`src/rtl/uart_tx_arbiter.sv`:
```
// Round-robin arbiter sharing one UART transmitter among NUM_REQ byte producers.
// Define UART_TX_ARB_TIMEOUT_EN to add the WAIT_BUSY timeout and arb_err pulse.
module uart_tx_arbiter #(
  parameter int WIDTH   = 8,
  parameter int NUM_REQ = 4,
  parameter int TIMEOUT = 7
) (
  input  logic                       clk,
  input  logic                       rst,
  input  logic [NUM_REQ-1:0]         req,
  input  logic [NUM_REQ*WIDTH-1:0]   req_data,
  output logic [NUM_REQ-1:0]         gnt,
  input  logic                       tx_busy,
  output logic                       tx_data_valid,
  output logic [WIDTH-1:0]           tx_p_data,
  output logic [$clog2(NUM_REQ)-1:0] owner,
  output logic                       arb_idle
`ifdef UART_TX_ARB_TIMEOUT_EN
  ,
  output logic                       arb_err
`endif
);

  localparam int IW = $clog2(NUM_REQ);

  if (NUM_REQ < 2 || NUM_REQ > 8 || TIMEOUT < 1 || WIDTH < 1)
  begin : g_bad_param
    $error("uart_tx_arbiter: illegal parameter set");
  end

  typedef enum logic [1:0] {
    IDLE,
    LAUNCH,
    WAIT_BUSY,
    WAIT_DONE
  } state_e;

  state_e          state_q;
  logic [IW-1:0]   last_q;

`ifdef UART_TX_ARB_TIMEOUT_EN
  localparam int CW = $clog2(TIMEOUT + 1);
  logic [CW-1:0]   cnt_q;
`endif

  logic [WIDTH-1:0]   slot [NUM_REQ];
  logic [IW-1:0]      pick_d;
  logic               found_d;
  logic [IW:0]        cand;
  logic [NUM_REQ-1:0] onehot_d;

  for (genvar i = 0; i < NUM_REQ; i++) begin : g_slot
    assign slot[i] = req_data[i*WIDTH +: WIDTH];
  end

  // Search starts just after the last winner and wraps modulo NUM_REQ.
  always_comb begin
    pick_d  = '0;
    found_d = 1'b0;
    cand    = '0;
    for (int k = 1; k <= NUM_REQ; k++) begin
      cand = {1'b0, last_q} + (IW+1)'(k);
      if (cand >= (IW+1)'(NUM_REQ))
        cand = cand - (IW+1)'(NUM_REQ);
      if (!found_d && req[cand[IW-1:0]]) begin
        found_d = 1'b1;
        pick_d  = cand[IW-1:0];
      end
    end
  end

  always_comb begin
    onehot_d         = '0;
    onehot_d[pick_d] = 1'b1;
  end

  always_ff @(posedge clk or negedge rst) begin
    if (!rst) begin
      state_q       <= IDLE;
      last_q        <= IW'(NUM_REQ - 1);
      gnt           <= '0;
      tx_data_valid <= 1'b0;
      tx_p_data     <= '0;
      owner         <= '0;
      arb_idle      <= 1'b1;
`ifdef UART_TX_ARB_TIMEOUT_EN
      cnt_q         <= '0;
      arb_err       <= 1'b0;
`endif
    end else begin
      gnt           <= '0;
      tx_data_valid <= 1'b0;
`ifdef UART_TX_ARB_TIMEOUT_EN
      arb_err       <= 1'b0;
`endif
      unique case (state_q)
        IDLE: begin
          if (found_d && !tx_busy) begin
            gnt           <= onehot_d;
            tx_data_valid <= 1'b1;
            tx_p_data     <= slot[pick_d];
            owner         <= pick_d;
            last_q        <= pick_d;
            arb_idle      <= 1'b0;
            state_q       <= LAUNCH;
          end
        end
        LAUNCH: begin
          state_q <= WAIT_BUSY;
`ifdef UART_TX_ARB_TIMEOUT_EN
          cnt_q   <= '0;
`endif
        end
        WAIT_BUSY: begin
          if (tx_busy) begin
            state_q <= WAIT_DONE;
          end
`ifdef UART_TX_ARB_TIMEOUT_EN
          else if (cnt_q == CW'(TIMEOUT - 1)) begin
            // Frame never started; give up but keep the pointer on this owner.
            state_q  <= IDLE;
            arb_idle <= 1'b1;
            arb_err  <= 1'b1;
          end else begin
            cnt_q <= cnt_q + 1'b1;
          end
`endif
        end
        WAIT_DONE: begin
          if (!tx_busy) begin
            state_q  <= IDLE;
            arb_idle <= 1'b1;
          end
        end
        default: begin
          state_q  <= IDLE;
          arb_idle <= 1'b1;
        end
      endcase
    end
  end

endmodule

```
`config.mk`:
```
export PLATFORM = ihp-sg13g2
export DESIGN_NAME = uart_tx_arbiter
export DESIGN_NICKNAME = d
export VERILOG_FILES = /design/src/rtl/uart_tx_arbiter.sv
export SDC_FILE = /design/constraint.sdc
export NUM_CORES = 1
export LEC_CHECK = 0
export BUFFER_PORTS_ARGS = -buffer_cell sg13g2_buf_2
export CAP_MARGIN = 30
export CORE_MARGIN = 30
export CORE_UTILIZATION = 43
export DETAILED_ROUTE_END_ITERATION = 6
export PLACE_DENSITY = 0.84
export SLEW_MARGIN = 30
export SYNTH_ARGS = -nofsm -noshare
export SYNTH_HDL_FRONTEND = slang
export SYNTH_SLANG_ARGS = --single-unit
```
`constraint.sdc`:
```
create_clock -name clk -period 1.05 [get_ports clk]
set_input_delay 0.0525 -clock clk [delete_from_list [all_inputs] [get_ports clk]]
set_output_delay 0.0525 -clock clk [all_outputs]
set_load 0.005 [all_outputs]
```
`ihp-sg13g2_excerpts/config.mk`:
```
# Excerpt of ihp-sg13g2/config.mk
# The design's config.mk overrides what is set with ?=.
export DONT_USE_CELLS += \
sg13g2_lgcp_1 \
sg13g2_sighold \
sg13g2_slgcp_1 \
sg13g2_dfrbp_2
export IO_PLACER_V ?= Metal2
export IO_PLACER_H ?= Metal3
export CORE_MARGIN ?= 17.5
export PLACE_DENSITY ?= 0.65
export MIN_ROUTING_LAYER    ?= Metal2
export MAX_ROUTING_LAYER    ?= Metal5
```
`ihp-sg13g2_excerpts/tech.lef`:
```
# Excerpt of ihp-sg13g2/lef/sg13g2_tech.lef
LAYER Metal1
  TYPE ROUTING ;
  DIRECTION HORIZONTAL ;
  PITCH 0.42 ;
  WIDTH 0.16 ;
END Metal1
LAYER Metal2
  TYPE ROUTING ;
  DIRECTION VERTICAL ;
  PITCH 0.48 ;
  WIDTH 0.20 ;
END Metal2
LAYER Metal3
  TYPE ROUTING ;
  DIRECTION HORIZONTAL ;
  PITCH 0.42 ;
  WIDTH 0.20 ;
END Metal3
LAYER Metal4
  TYPE ROUTING ;
  DIRECTION VERTICAL ;
  PITCH 0.48 ;
  WIDTH 0.20 ;
END Metal4
LAYER Metal5
  TYPE ROUTING ;
  DIRECTION HORIZONTAL ;
  PITCH 0.42 ;
  WIDTH 0.20 ;
END Metal5
# Excerpt of ihp-sg13g2/lef/sg13g2_stdcell.lef
SITE CoreSite
  CLASS CORE ;
  SIZE 0.48 BY 3.78 ;
END CoreSite
```
`ihp-sg13g2_excerpts/setRC.tcl`:
```
# Excerpt of ihp-sg13g2/setRC.tcl
# Resistance in kohm and capacitance in pF, per um of wire. Final timing uses extracted values instead.
set_layer_rc -layer Metal2 -resistance 2.53519E-03 -capacitance 1.69121E-04
set_layer_rc -layer Metal3 -resistance 1.54329E-03 -capacitance 1.82832E-04
set_layer_rc -layer Metal4 -resistance 6.31424E-04 -capacitance 1.66454E-04
set_layer_rc -layer Metal5 -resistance 6.84051E-04 -capacitance 8.57431E-05
set_wire_rc -signal -resistance 2.07259E-03 -capacitance 1.73072E-04
set_wire_rc -clock -resistance 2.48603E-03 -capacitance 1.44812E-04
```
`ihp-sg13g2_excerpts/cells.lib`:
```
/* Parts of the Liberty data used for synthesis and timing (excerpt, values as in the source).
   Cells: for some kinds of gate, the type with the most total area after synthesis of run 1. It
   also covers part of the worst setup path after synthesis of run 1. Delay tables are given for
   some arcs of that path, cut to the rows and columns near its slews and loads. Where several
   tables fit an arc's edges, the slowest sets its delay; tables that set no delay on this path are
   left out. Everything else is left out. */
/* ihp-sg13g2/lib/sg13g2_stdcell_typ_1p20V_25C.lib */
library (sg13g2_stdcell_typ_1p20V_25C) {
  delay_model : table_lookup;
  capacitive_load_unit (1,pf);
  leakage_power_unit : "1pW";
  time_unit : "1ns";
  voltage_unit : "1V";
  input_threshold_pct_fall : 50;
  input_threshold_pct_rise : 50;
  nom_temperature : 25;
  nom_voltage : 1.2;
  output_threshold_pct_fall : 50;
  output_threshold_pct_rise : 50;
  slew_lower_threshold_pct_fall : 20;
  slew_lower_threshold_pct_rise : 20;
  slew_upper_threshold_pct_fall : 80;
  slew_upper_threshold_pct_rise : 80;
  operating_conditions (sg13g2_stdcell_typ_1p20V_25C) {
    process : 1;
    temperature : 25;
    voltage : 1.2;
  }
  lu_table_template (TIMING_DELAY_7x7ds1) {
    variable_1 : input_net_transition;
    variable_2 : total_output_net_capacitance;
  }
  cell (sg13g2_a221oi_1) {
    area : 14.5152;
    cell_leakage_power : 157.856;
    pin (Y) {
      direction : "output";
      function : "!((A1*A2)+(B1*B2)+C1)";
      timing () {
        related_pin : "A2";
        timing_sense : negative_unate;
        timing_type : combinational;
        when : "(A1 * B1 * !B2 * !C1)";
        cell_rise (TIMING_DELAY_7x7ds1) {
          index_1 ("0.0186, 0.0966");
          index_2 ("0.001, 0.0234");
          values ( \
            "0.118621, 0.318279", \
            "0.148888, 0.349803" \
          );
        }
      }
    }
    pin (A1) {
      direction : "input";
      capacitance : 0.00296655;
    }
    pin (A2) {
      direction : "input";
      capacitance : 0.00300247;
    }
    pin (B1) {
      direction : "input";
      capacitance : 0.00292453;
    }
    pin (B2) {
      direction : "input";
      capacitance : 0.00302059;
    }
    pin (C1) {
      direction : "input";
      capacitance : 0.0028559;
    }
  }
  cell (sg13g2_and2_1) {
    area : 9.072;
    pin (X) {
      direction : "output";
      function : "(A*B)";
      timing () {
        related_pin : "A";
        timing_sense : positive_unate;
        timing_type : combinational;
        cell_fall (TIMING_DELAY_7x7ds1) {
          index_1 ("0.0186, 0.0966");
          index_2 ("0.001, 0.0234");
          values ( \
            "0.0563805, 0.112298", \
            "0.0899375, 0.147249" \
          );
        }
      }
    }
    pin (A) {
      direction : "input";
      capacitance : 0.00254256;
    }
    pin (B) {
      direction : "input";
      capacitance : 0.00253612;
    }
  }
  cell (sg13g2_buf_8) {
    area : 23.5872;
    pin (X) {
      direction : "output";
      function : "A";
      timing () {
        related_pin : "A";
        timing_sense : positive_unate;
        timing_type : combinational;
        cell_rise (TIMING_DELAY_7x7ds1) {
          index_1 ("0.0186, 0.0966, 0.174");
          index_2 ("0.001, 0.1872");
          values ( \
            "0.0558704, 0.128711", \
            "0.0936785, 0.167695", \
            "0.118276, 0.194256" \
          );
        }
      }
    }
    pin (A) {
      direction : "input";
      capacitance : 0.00856578;
    }
  }
  cell (sg13g2_dfrbpq_1) {
    area : 48.9888;
    cell_leakage_power : 510.516;
    pin (Q) {
      direction : "output";
      function : "IQ";
      timing () {
        related_pin : "CLK";
        timing_sense : non_unate;
        timing_type : rising_edge;
        cell_fall (TIMING_DELAY_7x7ds1) {
          index_1 ("0.0186, 0.0966");
          index_2 ("0.001, 0.0234, 0.039");
          values ( \
            "0.154285, 0.209118, 0.243731", \
            "0.191894, 0.246853, 0.281603" \
          );
        }
      }
    }
    pin (CLK) {
      direction : "input";
      capacitance : 0.00276968;
    }
    pin (D) {
      direction : "input";
      capacitance : 0.00141962;
    }
    pin (RESET_B) {
      direction : "input";
      capacitance : 0.00508666;
    }
    ff (IQ,IQN) {
      clear : "RESET_B'";
      clocked_on : "CLK";
      next_state : "D";
    }
  }
  cell (sg13g2_o21ai_1) {
    area : 9.072;
    cell_leakage_power : 126.64;
    pin (Y) {
      direction : "output";
      function : "!((A1+A2)*B1)";
    }
    pin (A1) {
      direction : "input";
      capacitance : 0.00337155;
    }
    pin (A2) {
      direction : "input";
      capacitance : 0.0033406;
    }
    pin (B1) {
      direction : "input";
      capacitance : 0.00320963;
    }
  }
}
```
; After elaboration in Yosys (flattened, before gate mapping)
; Cells that the tools add are included.
[totals]
inputBits = 39
ff_bits = 20
output_inout_bits = 16
[classes]
n_bitwise = 1
n_eq_ne = 6
reduce_logical = 14
addsub = 8
order_cmp = 11
mux = 36
[ops]
columns = cell, n
row1 = 2-bit two-way mux, 11
row2 = 8-bit binary-select mux with 2-bit select, 1
row3 = 8-bit two-way mux, 2
row4 = "3-bit >= comparator, second input constant", 5
row5 = "2-bit by 3-bit less-than comparator with 1-bit output, second input constant", 5
row6 = 1-bit two-way mux, 13
row7 = 1-bit binary-select mux with 2-bit select, 4
row8 = 4-bit two-way mux, 2
row9 = 2-bit one-hot mux with 4 select lines, 1
row10 = "2-bit by 1-bit subtractor with 2-bit output, second input constant", 4
row11 = "2-bit by 2-bit adder with 3-bit output, second input constant", 2
row12 = "2-bit != test, second input constant", 3
row13 = 3-bit AND reduction, 2
row14 = 1-bit logical AND, 5
row15 = "2-bit equality test, second input constant", 2
row16 = 1-bit zero test, 4
row17 = "2-bit by 1-bit adder with 3-bit output, second input constant", 1
row18 = "2-bit by 3-bit adder with 3-bit output, second input constant", 1
row19 = 2-bit NOT with 3-bit output, 1
row20 = 1-bit demux with 2-bit select, 1
row21 = "2-bit by 1-bit equality test with 1-bit output, second input constant", 1
row22 = "2-bit by 1-bit >= comparator with 1-bit output, second input constant", 1
row23 = 2-bit zero test, 1
row24 = 1-bit one-hot mux with 2 select lines, 1
row25 = 2 further kinds, 2

; Depth between registers and ports, before layout
; Gate-level depths: netlist of run 1.
[depth]
ltp_word = 21
depth_mapped = 7
depth_no_buf = 5

; Worst setup path after synthesis of run 1
; No wires, ideal clock.
[synth_timing]
path_type = reg-to-reg
start = register last_q[0]
end = register tx_p_data[1]
synth_period_minus_slack_ns = 1.043
arrival_time_ns = 0.905
path_slack_ns = 0.007
setup_ns = 0.138
path_stages_with_launch = 8
required_ns = 0.912
cell_sequence = dfrbpq_1 > and2_1 > o21ai_1 > buf_4 > and3_2 > buf_8 > o21ai_1 > a221oi_1
[synth_via]
elab_chain_len = 19
elab_cells_between_ends = 44
cone_classes = add/sub: 8 / order compare: 4 / mux: 23 / bitwise: 1 / reduce/logical: 8
[synth_lines]
columns = element, line
row1 = from (decl), 39  ; logic [IW-1:0] last_q;
row2 = from (signal assigned), 80  ; last_q <= IW'(NUM_REQ - 1);
row3 = from (signal assigned), 103  ; last_q <= pick_d;
row4 = 2-bit by 1-bit adder with 3-bit output, 62  ; cand = {1'b0, last_q} + (IW+1)'(k);
row5 = 3-bit >= comparator / 2-bit by 1-bit subtractor with 2-bit output (equally long branches), "63, 64"
row6 = 2-bit two-way mux, 63  ; if (cand >= (IW+1)'(NUM_REQ))
row7 = 1-bit binary-select mux with 2-bit select, 65  ; if (!found_d && req[cand[IW-1:0]]) begin
row8 = 1-bit two-way mux (implied by the code), 65
row9 = 1-bit two-way mux, 65
row10 = 1-bit zero test, 65
row11 = 1-bit logical AND, 65
row12 = [2 not listed], n/a
row13 = 1-bit logical AND, 65
row14 = 1-bit two-way mux, 65
row15 = 1-bit zero test, 65
row16 = 1-bit logical AND, 65
row17 = 2-bit two-way mux, 65
row18 = 2-bit NOT with 3-bit output (implied by the code), 101  ; tx_p_data <= slot[pick_d];
row19 = 8-bit binary-select mux with 2-bit select, 101
row20 = 8-bit two-way mux (implied by the code) (2 in a row), 101
row21 = to (signal assigned), 101
row22 = to (decl), 15  ; output logic [WIDTH-1:0] tx_p_data,
; Several ways; a longest one is shown, not always the timed one. The select of a mux whose other input is x is not followed.
; A chain may end at the register's enable or synchronous reset.

; Final worst setup path of run 1
; Ends and elaborated chain as after synthesis.

; Use of the excerpt's cells after synthesis of run 1
[synth_cell_usage]
columns = cell_type, n, area_um2
row1 = dfrbpq_1, 20, 979.8
row2 = a221oi_1, 9, 130.6
row3 = o21ai_1, 12, 108.9
row4 = buf_8, 2, 47.2
row5 = and2_1, 3, 27.2
row6 = types not in the excerpt (18), 75, 649.6
row7 = all cells, 121, 1943.2

; Cell delays on the worst setup path before layout of run 1
; No wires, ideal clock.
[synth_launch]
path_type = reg-to-reg
launch_clk_at_ns = 0.0000
[synth_arcs]
columns = cell_type, arc, edges, input_slew_ns, fanout, output_load_pF, cell_delay_ns, t_out_ns
row1 = dfrbpq_1, CLK to Q, rise to fall, 0.0000, 4, 0.0112, 0.1702, 0.1702
row2 = and2_1, A to X, fall to fall, 0.0436, 2, 0.0062, 0.0803, 0.2505
row3 = o21ai_1, A1 to Y, fall to rise, 0.0306, 1, 0.0039, 0.0913, 0.3418
row4 = buf_4, A to X, rise to rise, 0.0756, 10, 0.0308, 0.1260, 0.4678
row5 = and3_2, B to X, rise to rise, 0.0493, 2, 0.0174, 0.1658, 0.6336
row6 = buf_8, A to X, rise to rise, 0.0635, 10, 0.0344, 0.0908, 0.7244
row7 = o21ai_1, A2 to Y, rise to fall, 0.0324, 1, 0.0030, 0.0518, 0.7763
row8 = a221oi_1, A2 to Y, fall to rise, 0.0360, 1, 0.0014, 0.1290, 0.9053
[synth_capture]
arrival_time_ns = 0.9053
required_ns = 0.9119
path_slack_ns = 0.0066

==> flow_summary.toml, run 1 <==
[run_status]
outcome = "finished, violations left"
failed_checks = "setup timing"

[logic_synthesis]
synth_seq_cells = 20
avgSynthCellArea_sq_um = 16.1
synth_comb_area_leader = "simple AND/OR/NAND/NOR gates"
ys_seq_area_share_pct = 50.4
synthCells = 121
synth_area_sq_um = 1940
synth_mux_area_share_pct = 0.934
synth_xor_area_share_pct = 0
yosysWarnings = 1
syn_nets = 160
synth_cell_types = 23
synth_compound_area_share_pct = 19.2
yosys.area_share.simple_pct = 20.6

[detailed_routing]
drtPass1Iterations = 4
avgViaCountPerCell = 6.26
wl_per_cell_um = 31.0
drt-total-wl_um = 6300
drtIter0Drc = 117
drcViolationCount = 0
vias = 1271
antenna_left = 0

[sta]
fmax_mhz = 858
drv_slew = 0
period_needed_ns = 1.17
drv_fanout = 0
finalWorstSetupSlack_ns = -0.116
max-slew-margin-rel_pct = 90.5
fin_skew_ns = 0.00398
rsz0062_at_grt = "yes"
fin_crit_sh_pct = 111
tightest_slew_ns = 0.239
finalSetupViolations = 10
hold_viol = 0

[clocking]
clkTransAtPathRegs_ns = 0.06
cts_tree = "built"
cts_hold_buf = 0
h-tree-depth = 2
clock-sinks = 20
clock_path_buffers = 2
root_buffer = "buf_2"
clk_latency_ns = 0.19
numCtsBuffers = 5

[floorplanning]
core_sq_um = 4290
tapCellCount = 0
die_x_um = 127
start_util_pct = 45.3
io_pins = 55
dieArea_sq_um = 16200
row_count = 17
die_h_um = 127

[setup_path]
criticalPathCategory = "register to register"
crit_arrival_ns = 1.22
ff2ff_path_depth = 7
worstPathRequired_ns = 1.11
endpoint_kind = "register"
path_max_fanout = 6
start_kind = "register"

[layout]
fillers = 203
drive_above_1_share_pct = 41.4
nNetsFinal = 244
area_delta_synth_final_pct = 43.0
finalInstanceArea_sq_um = 2780
layout_common_cells = "64 x buf_2, 19 x dfrbpq_1, 16 x buf_1, 13 x nor2_1, 12 x o21ai_1"
final_common_cell = "buf_2"
n_antenna_cell = 0
final_cells = 203

[min_path]
whs_path_depth = 3
hp-class = "primary input to register"

[grt]
antenna_found_initial = 0
grt_first_pass_wirelength_um = 9030
grt_util_all_layers_pct = 5.23
grt_overflow = 0
grt_max_degree = 9
grt_pass1_vias = 1253

[pwr]
power_switching_mw = 0.818
p_clk_share_pct = 8.3
p_leak_nw = 117
swShare_pct = 27.6
p_int_mw = 2.15
seqPwrFrac_pct = 51.1
vdd_ir_drop_max_uv = 11100
power.density_nw_per_um2 = 1070
comb_power_share_pct = 40.5

[place]
gp_congestion = 0.602
place_hpwl_um = 4890
placed_cells = 189
dpl_cell_area_sq_um = 2510
portBuffers = 54

[job]
drv_cap = 0
-- kinds of logic (layout without fill, tap and decap cells) --
family / count (synthesis) / in the layout
AO/OA/AOI/OAI: 35 / 35
multiplexers: 1 / 1
AND/OR/NAND/NOR: 45 / 45
buffers and inverters: 20 / 102
flip-flops: 20 / 20
-- power groups by stage --
stage / Clock (mW) / Sequential [mW] / Combinational [mW]
after floorplan: 0 / 1.52 / 0.511
after global placement: 0 / 1.51 / 0.862
after detailed placement: 0 / 1.52 / 0.898
after CTS: 0.255 / 1.51 / 1.03
after global routing: 0.281 / 1.53 / 1.30
final: 0.247 / 1.52 / 1.20
-- sequential cells by signal, summed over array words and instances, names as in the netlist --
name / count
tx_p_data: 8
tx_data_valid: 1
arb_idle: 1
state_q: 2
gnt: 4
owner: 2
last_q: 2
-- Yosys cell counts --
cell type   n  area share, %
nand2b_1    1           0.47
nand2_1     9            3.4
nor4_1      1           0.56
and2_1      3            1.4
nand2_2     1           0.56
a21o_1      2            1.3
inv_1      11            3.1
nand4_1     8            4.5
dfrbpq_1   20             50
nor4_2      1            1.1
buf_4       1           0.75
nor2b_1     3            1.4
and3_2      1           0.65
mux2_1      1           0.93
buf_1       3            1.1
buf_2       3            1.4
buf_8       2            2.4
o21ai_1    12            5.6
nand3_1     1           0.47
nor2_1     14            5.2
a221oi_1    9            6.7
a21oi_1    12            5.6
or2_1       2           0.93
-- critical path, stage by stage (launching register included) --
cell and delay, ns:
dfrbpq_2 0.20, and2_1 0.08, o21ai_1 0.12, and3_2 0.25, buf_8 0.10, buf_1 0.09
a21oi_2 0.07, a221oi_1 0.13
-- stage by stage --
step	util, %	setup slack, ns	hold WS (ns)	TNS (ns)	power, mW
finish	64.8	-0.116	0.0302	-0.638	2.97
global route	64.8	-0.178	0.0133	-1.39	3.12
CTS	62.1	-0.0501	0.0220	-0.292	2.80
detailed placement	58.4	-0.0576	0.231	-0.378	2.42
global placement	58.4	0.00520	0.231	0	2.37
floorplan	-	0.00663	0.150	0	2.03
-- final timing paths --
kind | startpoint | endpoint | slack (ns)
min | req_data[25] | tx_p_data[1] | 0.03
min in group asynchronous | rst | tx_p_data[7] | 0.08
max reg2reg | last_q[0] | tx_p_data[1] | -0.12
max in group asynchronous | rst | tx_p_data[3] | 0.66
max | last_q[0] | tx_p_data[1] | -0.12
min reg2reg | owner[1] | owner[1] | 0.30
-- repair_timing --
item                                    4_1_cts  5_1_grt
setup buffers                                 6        3
endpoints found under the setup margin       10       16
gates cloned                                  0        0
pin swaps                                    14        8
gates resized for setup                      11       16
-- layout make-up --
class                           instances  area (sq um)  area share, %
Clock buffer                            5          45.4           1.63
Inverter                               11          59.9           2.16
Multi-Input combinational cell         81           816           29.4
Sequential cell                        20           982           35.3
Timing Repair Buffer                   86           875           31.5
-- routing by layer --
metal | track usage [%] | share of wire, % | wire length (um)
Metal2 | 12.1 | 44 | 2770
Metal3 | 8.93 | 47 | 2970
Metal4 | 0.288 | 8.8 | 556
Metal5 | 0 | 0 | 0
Power figures use the tool's default switching activity.
==> run 2, diff against run 1 <==
- TNS_END_PERCENT: unset -> 30
==> flow_summary.toml, run 2 (same netlist as run 1, synthesis figures left out) <==
[floorplanning]
io_pins = 55
start_util_pct = 45.3
core_sq_um = 4290
die_h_um = 127
die_x_um = 127
dieArea_sq_um = 16200
row_count = 17
tapCellCount = 0

[setup_path]
cp_common_cell = "o21ai_1"
crit_start = "last_q[0]"
r2r-start = "last_q[0]"
critPathBufInv = 1
r2r-end = "tx_p_data[3]"
worstPathRequired_ns = 1.10
cp_top_family = "compound AO/OA/AOI/OAI gates"
ff2ff_path_depth = 6
worstSetupEndpoint = "tx_p_data[3]"
path_max_fanout = 6
cpMaxStageDelayCell = "and3_2"
worstPathCellList = "and2_1 > o21ai_1 > and3_2 > buf_8 > o21ai_1 > a221oi_1"
crit_arrival_ns = 1.18
cp.depth = 6
start_kind = "register"
max_stage_delay_ns = 0.25
r2r_slack_ns = -0.08
criticalPathCategory = "register to register"
endpoint_kind = "register"

[layout]
drive_above_1_share_pct = 38.8
n_antenna_cell = 0
layout_common_cells = "67 x buf_2, 20 x dfrbpq_1, 17 x buf_1, 14 x nor2_1, 12 x o21ai_1"
largest-register = "tx_p_data"
multi_input_area_sq_um = 809
area_delta_synth_final_pct = 37.9
regArea_sq_um = 980
nNetsFinal = 242
top_regs = "tx_p_data x8, gnt x4"
fillers = 227
final_cells = 201
final_common_cell = "buf_2"
fin_util_pct = 62.5
largest_reg_flops = 8

[detailed_routing]
wl_per_cell_um = 30.1
vias = 1241
drcViolationCount = 0
avgViaCountPerCell = 6.17
wl_metal2_um = 2800
drt-total-wl_um = 6050
top_layer = "Metal4"
route.metal3.wl_um = 2960
drtPass1Iterations = 4
antenna_left = 0
drtIter0Drc = 128
wl_metal4_um = 285

[clocking]
cts_tree = "built"
clkTransAtPathRegs_ns = 0.06
clock-sinks = 20
clk_latency_ns = 0.19
numCtsBuffers = 5
root_buffer = "buf_2"
h-tree-depth = 2
clock_path_buffers = 2

[sta]
finalSetupViolations = 11
drv_slew = 0
tightest_slew_ns = 0.237
period_needed_ns = 1.13
drv_fanout = 0
finalWorstSetupSlack_ns = -0.0801
holdWs_ns = 0.0315
hold_viol = 0
rsz0062_at_grt = "yes"
fin_skew_ns = 0.00413
fmax_mhz = 885
tns_ns = -0.590
fin_crit_sh_pct = 108
max-slew-margin-rel_pct = 90.6

[place]
placed_cells = 189
place_hpwl_um = 4890
portBuffers = 54
gp_congestion = 0.602

[grt]
grt_util_all_layers_pct = 5.08
grt_overflow = 0
grt_first_pass_wirelength_um = 8780
grt_pass1_vias = 1244
antenna_found_initial = 0
grt_max_degree = 9

[job]
drv_cap = 0

[run_status]
failed_checks = "setup timing"
outcome = "finished, violations left"

[pwr]
p_int_mw = 2.05
seqPwrFrac_pct = 53.4
p_clk_share_pct = 8.7
vdd_ir_drop_max_uv = 6870
power_switching_mw = 0.783
p_leak_nw = 117
swShare_pct = 27.7
comb_power_share_pct = 37.9
power.density_nw_per_um2 = 1060

[min_path]
hp-class = "primary input to register"
-- run 2: layout make-up --
| class | count | area share, % |
|---|---|---|
| clock buffer | 5 | 1.69 |
| inverter | 11 | 2.23 |
| multi-input combinational | 81 | 30.2 |
| sequential | 20 | 36.6 |
| timing repair buffer | 84 | 29.3 |
-- run 2: power by group through the flow --
stage	Clock [mW]	Combinational, mW	Sequential, mW
after global placement	0	0.862	1.51
after floorplan	0	0.511	1.52
after CTS	0.255	1.02	1.51
after global routing	0.281	1.17	1.53
after detailed placement	0	0.898	1.52
final	0.246	1.07	1.51
-- run 2: how the worst min path moves through the flow --
stage | slack [ns] | endpoint | startpoint | depth (start not counted)
floorplan | 0.15 | arb_idle | rst | 0
global placement | 0.23 | tx_p_data[2] | req_data[26] | 3
detailed placement | 0.23 | tx_p_data[1] | req_data[25] | 3
CTS | 0.02 | tx_p_data[1] | req_data[25] | 3
global route | 0.01 | tx_p_data[1] | req_data[25] | 3
finish | 0.03 | tx_p_data[1] | req_data[25] | 3
-- run 2: per-stage QoR --
step	power [mW]	setup slack (ns)	area (sq um)
final	2.83	-0.0801	2680
after global routing	2.98	-0.141	2680
after CTS	2.79	-0.0501	2640
after detailed placement	2.42	-0.0576	2510
after global placement	2.37	0.00520	2510
after floorplan	2.03	0.00663	1940
-- run 2: worst min-delay path, stage by stage --
cell,delay [ns]
buf_2,0.06
nand2_1,0.03
a221oi_1,0.05
-- run 2: metal layers --
metal	track usage (%)	vias to the layer above
Metal3	8.89	64
Metal1	-	604
Metal5	0	-
Metal4	0.288	0
Metal2	11.4	573
-- run 2: timing repair --
action	in CTS	in global routing
pin swaps	8	5
cloned	0	0
endpoints found under the hold margin	0	0
hold buffers	0	0
resized for setup	11	4
setup buffers	3	4
setup endpoints to repair	10	14
==> run 3, diff against run 2 <==
- REMOVE_ABC_BUFFERS: unset -> 1
==> flow_summary.toml, run 3 (same netlist as run 1, synthesis figures left out) <==
[grt]
grt_first_pass_wirelength_um = 8010
grt_overflow = 0
grt_max_degree = 9
antenna_found_initial = 0
grt_util_all_layers_pct = 4.65
grt_pass1_vias = 1209

[pwr]
power_mw = 2.77
vdd_ir_drop_max_uv = 6370
power.density_nw_per_um2 = 1030
p_leak_nw = 117

[setup_path]
r2r-start = "last_q[0]"
start_kind = "register"
r2r-end = "tx_p_data[0]"
cpMaxStageDelayCell = "and3_2"
cp_common_cell = "o21ai_1"
endpoint_kind = "register"
crit_arrival_ns = 1.10
ff2ff_path_depth = 6
criticalPathCategory = "register to register"
r2r_slack_ns = -0.008
worstPathCellList = "and2_1 > o21ai_1 > and3_2 > buf_1 > o21ai_1 > a221oi_1"
path_max_fanout = 4
worstPathRequired_ns = 1.09
max_stage_delay_ns = 0.21

[sta]
rsz0062_at_grt = "yes"
holdWs_ns = 0.0349
drv_slew = 0
finalWorstSetupSlack_ns = -0.00802
finalSetupViolations = 3
fin_skew_ns = 0.00766
tightest_slew_ns = 0.241
fin_crit_sh_pct = 101
drv_fanout = 0
tns_ns = -0.0183
hold_viol = 0
period_needed_ns = 1.06
fmax_mhz = 945
max-slew-margin-rel_pct = 90.4

[place]
gp_congestion = 0.587
place_hpwl_um = 4740
dpl_cell_area_sq_um = 2540
portBuffers = 54
placed_cells = 190
pre_cts_slack_ns = -0.0515

[floorplanning]
io_pins = 55
tapCellCount = 0
die_x_um = 127
die_h_um = 127
start_util_pct = 45.3
row_count = 17
core_sq_um = 4290
dieArea_sq_um = 16200

[clocking]
clk_latency_ns = 0.19
h-tree-depth = 2
clock_path_buffers = 2
numCtsBuffers = 5
root_buffer = "buf_2"
cts_tree = "built"
clkTransAtPathRegs_ns = 0.06
clock-sinks = 20

[layout]
layout_common_cells = "65 x buf_2, 24 x buf_1, 19 x dfrbpq_1, 14 x nor2_1, 12 x o21ai_1"
largest_reg_flops = 8
fin_util_pct = 62.7
finalInstanceArea_sq_um = 2690
final_cells = 205
drive_above_1_share_pct = 36.1
n_antenna_cell = 0
top_regs = "tx_p_data x8, gnt x4"
final_common_cell = "buf_2"
largest-register = "tx_p_data"
area_delta_synth_final_pct = 38.4
nNetsFinal = 246

[detailed_routing]
avgViaCountPerCell = 5.70
antenna_left = 0
drtPass1Iterations = 4
wl_per_cell_um = 27.3
drt-total-wl_um = 5590
drcViolationCount = 0
vias = 1169
drtIter0Drc = 85

[run_status]
failed_checks = "setup timing"
outcome = "finished, violations left"

[job]
drv_cap = 0

[min_path]
hp-class = "primary input to register"
hold_end = "tx_p_data[3]"
whs_path_depth = 3
min_from = "req_data[27]"
-- run 3: cell count changes in the layout (fill, tap and decap cells not counted) --
cell	before	now
buf_1	17	24
a21oi_1	9	11
a21oi_2	3	1
buf_2	67	65
buf_4	2	1
dfrbpq_1	20	19
dfrbpq_2	0	1
-- run 3: worst max-delay path by stage --
| stage | startpoint | to | slack, ns | cells past startpoint |
|---|---|---|---|---|
| CTS | last_q[0] | tx_p_data[5] | 0.001 | 6 |
| floorplan | state_q[0] | tx_p_data[0] | -0.21 | 3 |
| global placement | last_q[0] | tx_p_data[0] | 0.02 | 7 |
| finish | last_q[0] | tx_p_data[0] | -0.008 | 6 |
| detailed placement | last_q[0] | tx_p_data[0] | -0.05 | 7 |
| global route | last_q[0] | tx_p_data[7] | -0.08 | 6 |
-- run 3: final cells by class --
class	count	area [sq um]
fillers	227	1600
flip-flops and latches	20	982
repair buffers	88	804
multi-input cells	81	798
inverters	11	59.9
clock buffers	5	45.4
-- run 3: metal layers --
metal	vias up	global-route usage, %	wire length (um)
Metal5	-	0	0
Metal4	0	0	117
Metal3	34	8.42	2790
Metal2	527	10.4	2690
Metal1	608	-	-
-- run 3: what timing repair did --
item	CTS	global route
resized for setup	4	3
hold buffers	0	0
pin swaps	4	7
setup endpoints to repair	8	15
setup buffers	6	4
-- run 3: worst max-delay path, delay by kind of cell (launching register included) --
family          cells  cell delay, ns
simple gates        2            0.29
buf+inv             1            0.09
flops               1            0.20
compound gates      3            0.33
-- run 3: power breakdown --
| group | internal [mW] | switching [mW] | total [mW] |
|---|---|---|---|
| combinational | 0.530 | 0.478 | 1.01 |
| sequential | 1.41 | 0.109 | 1.52 |
| clock | 0.0946 | 0.148 | 0.242 |
| total | 2.04 | 0.735 | 2.77 |
